`config.mk`:
```
export PLATFORM = asap7
export DESIGN_NAME = fpu_issue_ctrl_flat
export DESIGN_NICKNAME = d
export VERILOG_FILES = /design/src/rtl/fpu_issue_ctrl_if.sv /design/src/rtl/fpu_issue_ctrl.sv /design/src/flat_wrapper.sv
export SDC_FILE = /design/constraint.sdc
export NUM_CORES = 1
export LEC_CHECK = 0
export BUFFER_PORTS_ARGS = -buffer_cell BUFx2_ASAP7_75t_R
export CAP_MARGIN = 20
export CORE_MARGIN = 1.5
export CORE_UTILIZATION = 27
export CORNER = WC
export DETAILED_ROUTE_END_ITERATION = 16
export GPL_TIMING_DRIVEN = 1
export PLACE_DENSITY = 0.48
export SYNTH_ARGS = -nofsm -noshare
export SYNTH_HDL_FRONTEND = slang
export SYNTH_SLANG_ARGS = --single-unit
```
`constraint.sdc`:
```
# times in ps, capacitances in fF
create_clock -name clk_i -period 450 [get_ports clk_i]
set_input_delay 67.5 -clock clk_i [delete_from_list [all_inputs] [get_ports clk_i]]
set_output_delay 67.5 -clock clk_i [all_outputs]
set_load 5 [all_outputs]
```
`src/rtl/fpu_issue_ctrl_if.sv`:
```
// Command, response and FPU-side signals of the FPU issue controller.
// master = controller side, slave = pipeline/CSR and FPU environment side.
interface fpu_issue_ctrl_if;
    logic        cmd_valid;
    logic        cmd_ready;
    logic [31:0] cmd_a;
    logic [31:0] cmd_b;
    logic [1:0]  cmd_mode;

    logic        rsp_valid;
    logic        rsp_ready;
    logic [31:0] rsp_s;
    logic [3:0]  rsp_flags;
    logic        rsp_timeout;
    logic        busy;

    logic        fpu_start;
    logic [1:0]  fpu_mode;
    logic [31:0] fpu_a;
    logic [31:0] fpu_b;
    logic [31:0] fpu_s;
    logic        fpu_zero;
    logic        fpu_nan;
    logic        fpu_inf;
    logic        fpu_error;
    logic        fpu_ready;
    logic        fpu_done;

    modport master (
        input  cmd_valid, cmd_a, cmd_b, cmd_mode, rsp_ready,
        input  fpu_s, fpu_zero, fpu_nan, fpu_inf, fpu_error, fpu_ready, fpu_done,
        output cmd_ready, rsp_valid, rsp_s, rsp_flags, rsp_timeout, busy,
        output fpu_start, fpu_mode, fpu_a, fpu_b
    );

    modport slave (
        output cmd_valid, cmd_a, cmd_b, cmd_mode, rsp_ready,
        output fpu_s, fpu_zero, fpu_nan, fpu_inf, fpu_error, fpu_ready, fpu_done,
        input  cmd_ready, rsp_valid, rsp_s, rsp_flags, rsp_timeout, busy,
        input  fpu_start, fpu_mode, fpu_a, fpu_b
    );
endinterface

```
`src/rtl/fpu_issue_ctrl.sv`:
```
// FPU issue controller: FIFO-buffered commands issued one at a time over start/ready/done; WAIT timeout via FPU_ISSUE_TIMEOUT_EN.
// Latency: command accept -> fpu_start 2 cycles; fpu_done -> rsp_valid 1 cycle.
// Backpressure: cmd_ready drops at DEPTH entries (no same-cycle bypass); response held until rsp_ready.
module fpu_issue_ctrl #(
    parameter int DEPTH       = 4,
    parameter int TIMEOUT_CYC = 64
) (
    input logic              clk_i,
    input logic              rst_ni,
    fpu_issue_ctrl_if.master bus
);
    localparam int AW = $clog2(DEPTH);

    typedef struct packed {
        logic [1:0]  mode;
        logic [31:0] a;
        logic [31:0] b;
    } cmd_t;

    typedef enum logic [1:0] {IDLE, START, WAIT, RESP} state_t;

    if ((DEPTH < 2) || ((DEPTH & (DEPTH - 1)) != 0) || (TIMEOUT_CYC < 1)) begin : g_cfg_check
        $error("fpu_issue_ctrl: DEPTH must be a power of 2 >= 2, TIMEOUT_CYC >= 1");
    end

    cmd_t          mem [DEPTH];
    cmd_t          head;
    logic [AW-1:0] wr_ptr;
    logic [AW-1:0] rd_ptr;
    logic [AW:0]   count;
    logic [AW:0]   count_nxt;
    logic          push;
    logic          pop;
    logic          idle_nxt;
    state_t        state;

    assign push     = bus.cmd_valid && bus.cmd_ready;
    assign pop      = (state == IDLE) && (count != '0) && bus.fpu_ready;
    assign head     = mem[rd_ptr];
    assign idle_nxt = ((state == IDLE) && !pop) || ((state == RESP) && bus.rsp_ready);

    always_comb begin
        count_nxt = count;
        if (push && !pop) begin
            count_nxt = count + 1'b1;
        end else if (pop && !push) begin
            count_nxt = count - 1'b1;
        end
    end

    always_ff @(posedge clk_i) begin
        if (push) begin
            mem[wr_ptr] <= '{mode: bus.cmd_mode, a: bus.cmd_a, b: bus.cmd_b};
        end
    end

    // cmd_ready follows the registered occupancy, so a full FIFO refuses a push even while popping.
    always_ff @(posedge clk_i or negedge rst_ni) begin
        if (!rst_ni) begin
            wr_ptr        <= '0;
            rd_ptr        <= '0;
            count         <= '0;
            bus.cmd_ready <= 1'b1;
        end else begin
            if (push) begin
                wr_ptr <= wr_ptr + 1'b1;
            end
            if (pop) begin
                rd_ptr <= rd_ptr + 1'b1;
            end
            count         <= count_nxt;
            bus.cmd_ready <= (count_nxt != (AW + 1)'(DEPTH));
        end
    end

`ifdef FPU_ISSUE_TIMEOUT_EN
    localparam int TW = $clog2(TIMEOUT_CYC + 1);
    logic [TW-1:0] wait_cnt;
    logic          timeout_hit;

    always_ff @(posedge clk_i or negedge rst_ni) begin
        if (!rst_ni) begin
            wait_cnt <= '0;
        end else if (state == WAIT) begin
            wait_cnt <= wait_cnt + 1'b1;
        end else begin
            wait_cnt <= '0;
        end
    end

    assign timeout_hit = (wait_cnt == TW'(TIMEOUT_CYC - 1));
`endif

    always_ff @(posedge clk_i or negedge rst_ni) begin
        if (!rst_ni) begin
            state           <= IDLE;
            bus.fpu_start   <= 1'b0;
            bus.fpu_mode    <= '0;
            bus.fpu_a       <= '0;
            bus.fpu_b       <= '0;
            bus.rsp_valid   <= 1'b0;
            bus.rsp_s       <= '0;
            bus.rsp_flags   <= '0;
            bus.rsp_timeout <= 1'b0;
            bus.busy        <= 1'b0;
        end else begin
            bus.busy <= !idle_nxt || (count_nxt != '0);
            case (state)
                IDLE: begin
                    if (pop) begin
                        bus.fpu_mode  <= head.mode;
                        bus.fpu_a     <= head.a;
                        bus.fpu_b     <= head.b;
                        bus.fpu_start <= 1'b1;
                        state         <= START;
                    end
                end
                START: begin
                    bus.fpu_start <= 1'b0;
                    state         <= WAIT;
                end
                WAIT: begin
                    // Done takes priority over a timeout landing in the same cycle.
                    if (bus.fpu_done) begin
                        bus.rsp_s       <= bus.fpu_s;
                        bus.rsp_flags   <= {bus.fpu_error, bus.fpu_inf, bus.fpu_nan, bus.fpu_zero};
                        bus.rsp_timeout <= 1'b0;
                        bus.rsp_valid   <= 1'b1;
                        state           <= RESP;
                    end
`ifdef FPU_ISSUE_TIMEOUT_EN
                    else if (timeout_hit) begin
                        bus.rsp_s       <= '0;
                        bus.rsp_flags   <= 4'b1000;
                        bus.rsp_timeout <= 1'b1;
                        bus.rsp_valid   <= 1'b1;
                        state           <= RESP;
                    end
`endif
                end
                RESP: begin
                    if (bus.rsp_ready) begin
                        bus.rsp_valid <= 1'b0;
                        state         <= IDLE;
                    end
                end
                default: state <= IDLE;
            endcase
        end
    end
endmodule
```
`src/flat_wrapper.sv`:
```
// flat-port wrapper written by rule: the top's interface ports become plain ports
module fpu_issue_ctrl_flat 
#(
    parameter int DEPTH       = 4,
    parameter int TIMEOUT_CYC = 64
)
  (clk_i, rst_ni, bus_cmd_valid, bus_cmd_a, bus_cmd_b, bus_cmd_mode, bus_rsp_ready, bus_fpu_s, bus_fpu_zero, bus_fpu_nan, bus_fpu_inf, bus_fpu_error, bus_fpu_ready, bus_fpu_done, bus_cmd_ready, bus_rsp_valid, bus_rsp_s, bus_rsp_flags, bus_rsp_timeout, bus_busy, bus_fpu_start, bus_fpu_mode, bus_fpu_a, bus_fpu_b);
  fpu_issue_ctrl_if bus_i ();
  input logic clk_i;
  input logic rst_ni;
  input wire logic [$bits(bus_i.cmd_valid)-1:0] bus_cmd_valid;
  input wire logic [$bits(bus_i.cmd_a)-1:0] bus_cmd_a;
  input wire logic [$bits(bus_i.cmd_b)-1:0] bus_cmd_b;
  input wire logic [$bits(bus_i.cmd_mode)-1:0] bus_cmd_mode;
  input wire logic [$bits(bus_i.rsp_ready)-1:0] bus_rsp_ready;
  input wire logic [$bits(bus_i.fpu_s)-1:0] bus_fpu_s;
  input wire logic [$bits(bus_i.fpu_zero)-1:0] bus_fpu_zero;
  input wire logic [$bits(bus_i.fpu_nan)-1:0] bus_fpu_nan;
  input wire logic [$bits(bus_i.fpu_inf)-1:0] bus_fpu_inf;
  input wire logic [$bits(bus_i.fpu_error)-1:0] bus_fpu_error;
  input wire logic [$bits(bus_i.fpu_ready)-1:0] bus_fpu_ready;
  input wire logic [$bits(bus_i.fpu_done)-1:0] bus_fpu_done;
  output wire logic [$bits(bus_i.cmd_ready)-1:0] bus_cmd_ready;
  output wire logic [$bits(bus_i.rsp_valid)-1:0] bus_rsp_valid;
  output wire logic [$bits(bus_i.rsp_s)-1:0] bus_rsp_s;
  output wire logic [$bits(bus_i.rsp_flags)-1:0] bus_rsp_flags;
  output wire logic [$bits(bus_i.rsp_timeout)-1:0] bus_rsp_timeout;
  output wire logic [$bits(bus_i.busy)-1:0] bus_busy;
  output wire logic [$bits(bus_i.fpu_start)-1:0] bus_fpu_start;
  output wire logic [$bits(bus_i.fpu_mode)-1:0] bus_fpu_mode;
  output wire logic [$bits(bus_i.fpu_a)-1:0] bus_fpu_a;
  output wire logic [$bits(bus_i.fpu_b)-1:0] bus_fpu_b;
  assign bus_i.cmd_valid = bus_cmd_valid;
  assign bus_i.cmd_a = bus_cmd_a;
  assign bus_i.cmd_b = bus_cmd_b;
  assign bus_i.cmd_mode = bus_cmd_mode;
  assign bus_i.rsp_ready = bus_rsp_ready;
  assign bus_i.fpu_s = bus_fpu_s;
  assign bus_i.fpu_zero = bus_fpu_zero;
  assign bus_i.fpu_nan = bus_fpu_nan;
  assign bus_i.fpu_inf = bus_fpu_inf;
  assign bus_i.fpu_error = bus_fpu_error;
  assign bus_i.fpu_ready = bus_fpu_ready;
  assign bus_i.fpu_done = bus_fpu_done;
  assign bus_cmd_ready = bus_i.cmd_ready;
  assign bus_rsp_valid = bus_i.rsp_valid;
  assign bus_rsp_s = bus_i.rsp_s;
  assign bus_rsp_flags = bus_i.rsp_flags;
  assign bus_rsp_timeout = bus_i.rsp_timeout;
  assign bus_busy = bus_i.busy;
  assign bus_fpu_start = bus_i.fpu_start;
  assign bus_fpu_mode = bus_i.fpu_mode;
  assign bus_fpu_a = bus_i.fpu_a;
  assign bus_fpu_b = bus_i.fpu_b;
  fpu_issue_ctrl #(.DEPTH(DEPTH), .TIMEOUT_CYC(TIMEOUT_CYC)) u_core (.clk_i(clk_i), .rst_ni(rst_ni), .bus(bus_i));
endmodule
```
# Word level (Yosys, flattened, before mapping)
# Memory sizes are Yosys's and may differ from the RTL's. A register that Yosys moved wholly into a read port is not among the register bits.
# Index checks and enable logic that the tools add are counted.
dict set report op_classes {
  addsub 4
  reduce_logical 23
  mux 13
  n_eq_ne 7
}
# operator n
set op_table {}
lappend op_table {{2-bit one-hot mux with 4 select lines} 1}
lappend op_table {{1-bit logical AND} 7}
lappend op_table {{2-bit 2-to-1 mux} 3}
lappend op_table {{3-bit 2-to-1 mux} 2}
lappend op_table {{2-bit AND reduction} 3}
lappend op_table {{3-bit AND reduction} 2}
lappend op_table {{3-bit nonzero test} 2}
lappend op_table {{1-bit 2-to-1 mux} 5}
lappend op_table {{2-bit by 1-bit adder with 2-bit output, second input constant} 2}
lappend op_table {{2-bit == test, second input constant} 2}
lappend op_table {{1-bit zero test} 4}
lappend op_table {{2-bit != test, second input constant} 2}
lappend op_table {{1-bit one-hot mux with 2 select lines} 2}
lappend op_table {{2-bit nonzero test} 2}
lappend op_table {{3-bit by 1-bit adder with 3-bit output, second input constant} 1}
lappend op_table {{3-bit != test, second input constant} 1}
lappend op_table {{3-bit by 1-bit subtractor with 3-bit output, second input constant} 1}
lappend op_table {{2-bit by 1-bit == test with 1-bit output, second input constant} 1}
lappend op_table {{2-bit zero test} 1}
lappend op_table {{1-bit logical OR} 2}
lappend op_table {{2-bit by 1-bit != test with 1-bit output, second input constant} 1}
dict set report word_totals {
  memories 1
  mem_bits_rw 264
  elab_cells 58
  ff_bits 49
  output_inout_bits 107
}
# memory depth width rd rd_ports_with_merged_regs wr line
set memory_table {}
lappend memory_table {u_core.mem 4 66 1 1 1 fpu_issue_ctrl.sv:26} ;# cmd_t mem [DEPTH];

# Longest topological paths before layout
dict set report depth {
  depth_word 8
  mapped_depth 8
  ltp_nobuf 5
}

# Least setup slack after synthesis
# No wires, ideal clock.
dict set report synth_timing {
  path_type {flip-flop to flip-flop}
  from {register u_core.count[0]}
  to {register u_core.bus.fpu_a[11] (netlist name)}
  slack_ps 37.6
  required_ps 412.2
  t_arrival_ps 374.6
  setup_ps 37.8
  path_stages_with_launch 8
  path_cell_list {DFFASRHQNx1 > AND2x2 > INVx1 > OA21x2 > BUFx2 > BUFx2 > OA211x2 > AOI21x1}
}
dict set report synth_via {
  elab_chain_len 4
}
# element line
set synth_lines {}
lappend synth_lines {{from (decl)} fpu_issue_ctrl.sv:30} ;# logic [AW:0] count;
lappend synth_lines {{from (signal assigned)} fpu_issue_ctrl.sv:71} ;# count <= count_nxt;
lappend synth_lines {{3-bit nonzero test} fpu_issue_ctrl.sv:38} ;# assign pop = (state == IDLE) && (count != '0) && bus.fpu_ready;
lappend synth_lines {{1-bit logical AND (2 in series)} fpu_issue_ctrl.sv:38}
lappend synth_lines {{2-bit AND reduction (no line)} n/a}
# No other way between the ends.
# A chain may end at the register's enable or synchronous reset.

# Worst setup path in the final report
dict set report layout_timing {
  from {register u_core.state[0]}
  to {register u_core.bus.fpu_b[3] (netlist name)}
}
dict set report layout_via {
  elab_chain_len 4
}
# element line
set layout_lines {}
lappend layout_lines {{from (decl)} fpu_issue_ctrl.sv:35} ;# state_t state;
lappend layout_lines {{from (signal assigned)} fpu_issue_ctrl.sv:96} ;# state <= IDLE;
lappend layout_lines {{from (signal assigned)} fpu_issue_ctrl.sv:115} ;# state <= START;
lappend layout_lines {{from (signal assigned)} fpu_issue_ctrl.sv:120} ;# state <= WAIT;
lappend layout_lines {{2-bit zero test (*)} {fpu_issue_ctrl.sv:38, fpu_issue_ctrl.sv:108}}
lappend layout_lines {{1-bit logical AND (2 in series)} fpu_issue_ctrl.sv:38}
lappend layout_lines {{2-bit AND reduction (no line) (*)} n/a}
# Mark *: on every way between the ends. The rest lies on a longest branch, timed or not.

==> flow_summary.ini <==
[global_route]
busiest_layer = M2
grt_max_degree = 46
overflow = 0
grt_pass1_wl_mm = 8.46
grt_util_m4_pct = 1.43
gr-usage-m3_pct = 11.6
grt_pass1_vias = 15300
m2_usage_pct = 15.2
grtUsageTotal_pct = 6.07

[route]
num_vias = 16500
drtAntennaViolNets = 0
drt-initial-drc-count = 359
finalWirelength_mm = 5.59
drc = 0
drtPass1Iterations = 4
via_per_inst = 6.45
post_drt_wl_per_cell_um = 2.19

[cells_and_area]
final_cell_mix = BUFx2, AO21x1, NOR2x1
drive_above_1_share_pct = 31.5
syn2layout_area_growth_pct = 20.5
fill_cells = 4220
mostFrequentLayoutCell = BUFx2
final_cell_area_um2 = 288
fin_util_pct = 32.9
antenna_cells = 0
final_nets = 2372

[timing]
fin_skew_ps = 13.6
setup_viol_count_final = 0
tns_ps = 0
drv_slew = 0
max_slew_margin_pct = 44.4
setup_ws_ps = 10.6
hold_violations = 0
worst_pin_slew_ps = 178
period_minus_slack_ps = 439
rsz0062_at_grt = no
finalCritPeriodShare_pct = 97.7
whs_ps = 9.03
max_freq_mhz = 2280

[yosys]
syn_avg_cell_area_um2 = 0.133
synth_area_um2 = 239
yosysSeqAreaShare_pct = 50.4
ys_ff_latch = 379
synth_warnings = 1
ys_types = 24
synthCells = 1801

[flow_run]
max-cap-violations = 0

[place]
portBuffers = 213
dp_hpwl_mm = 3.72
postPlaceCellArea_um2 = 265
dp_slack_ps = 34.8
place_congestion = 0.537

[pwr]
leakagePower_nw = 3030
peakVddDrop_mv = 3.79
p_per_area_nw_per_um2 = 15000

[floorplanning]
rows = 109
die_height_um = 32.8
die_width_um = 32.8
io-pin-count = 215
initial_core_util_pct = 27.3
dieArea_um2 = 1070
coreArea_um2 = 876

[clock_tree]
htree_levels = 1
numCtsBuffers = 24
clock_latency_ps = 136
root_buffer = BUFx8
cts_tree = done
path_clk_slew_ps = 25
clock_sinks = 379
clock_path_buffers = 3

[setup_path]
start_kind = register
crit_path_max_fanout = 35
required_ps = 545
worstPathArrival_ps = 534
worstSetupStartpoint = u_core.state[0]
cp-end-kind = register
critPathKind = reg -> reg
r2r_start = u_core.state[0]

[worst_hold_path]
min_path_type = in -> reg
hold_start = bus_fpu_s[25]

[status]
status = finished, final reports clean
[flip-flops by register name, indices dropped and copies added, names as in the netlist]
register              cells
u_core.bus.fpu_a         32
u_core.bus.fpu_mode       2
u_core.bus.fpu_start      1
u_core.wr_ptr             2
u_core.rd_ptr             2
u_core.bus.rsp_s         32
u_core.bus.rsp_valid      1
u_core.state              2
u_core.mem              264
u_core.count              3
u_core.bus.fpu_b         32
u_core.bus.cmd_ready      1
u_core.bus.busy           1
u_core.bus.rsp_flags      4
[synth_stat cells (all sizes together)]
cell	n	area, µm²
AO21	336	29.4
NOR2	267	23.4
TIEHI	1	0.0437
TIELO	1	0.0437
AOI211	1	0.175
OA21	75	7.65
OA211	68	7.93
OR4	2	0.204
AND3	40	3.50
AO221	33	4.81
AOI21	33	3.85
DFFASRHQN	115	43.6
AND2	72	6.36
OR2	3	0.262
DFFHQN	264	77.0
BUF	126	9.86
XNOR2	6	0.962
OR3	5	0.437
NAND2	103	9.01
INV	250	11.0
[worst paths after layout]
kind | endpoint | slack [ps] | cells past startpoint
min in group asynchronous | u_core.bus.rsp_s[29] | 14 | 4
setup reg to reg | u_core.bus.fpu_b[3] | 11 | 6
max in group asynchronous | u_core.bus.cmd_ready | 356 | 4
setup / recovery | u_core.bus.fpu_b[3] | 11 | 6
hold reg to reg | u_core.bus.fpu_a[9] | 83 | 1
hold / removal | u_core.bus.rsp_s[25] | 9 | 4
[through the flow]
stage / cells / total power, mW
3_5_place_dp: 2336 / 3.70
5_1_grt: 2555 / 4.52
2_1_floorplan: 1915 / 3.36
6_report: 2555 / 4.34
4_1_cts: 2555 / 4.38
3_3_place_gp: 2336 / 3.68
[layout make-up]
class	instances	area (µm²)	area share, %
inverter	250	11.0	3.81
clock inverter	6	0.539	0.187
multi-input combinational	1044	97.9	34.0
tap	273	7.96	2.76
tie	116	5.07	1.76
sequential	379	121	41.8
timing repair buffer	449	35.3	12.2
clock buffer	38	10.1	3.49
[critical path, stage by stage, from the launching register on]
cell         delay, ps
DFFASRHQNx1         98
BUFx2               48
AND3x1              36
OA21x2              36
BUFx6f              38
OA211x2             92
AOI21x1             20
[per-layer routing]
metal / share of wire (%) / wire (µm)
M2: 45 / 2520
M3: 44 / 2480
M4: 7.1 / 398
M5: 3.4 / 189
M6: 0 / 0
M7: 0 / 0
[report_power, final]
part | internal (mW) | switching, mW | leakage (nW)
combinational | 0.950 | 0.983 | 1720
clock | 0.372 | 0.286 | 224
sequential | 1.49 | 0.254 | 1080
total | 2.81 | 1.52 | 3030
[timing repair]
item                       in CTS  in global routing
setup endpoints to repair       0                  0
setup buffers                   0                  0
hold endpoints to repair      335                  0
hold buffers                  175                  0
[cells by family (layout without fill, tap and decap cells)]
group                     count (synthesis)  after routing  share of synthesized area (%)
AOI/OAI and AO/OA                       546            546                           22.5
and+or+nand+nor                         492            492                           18.0
DFF                                     379            379                           50.4
buffers and inverters                   376            743                           8.70
xor gates and xnor gates                  6              6                          0.402
other                                     2            116                         0.0365
Note: power is estimated with default switching activity, not from simulation.
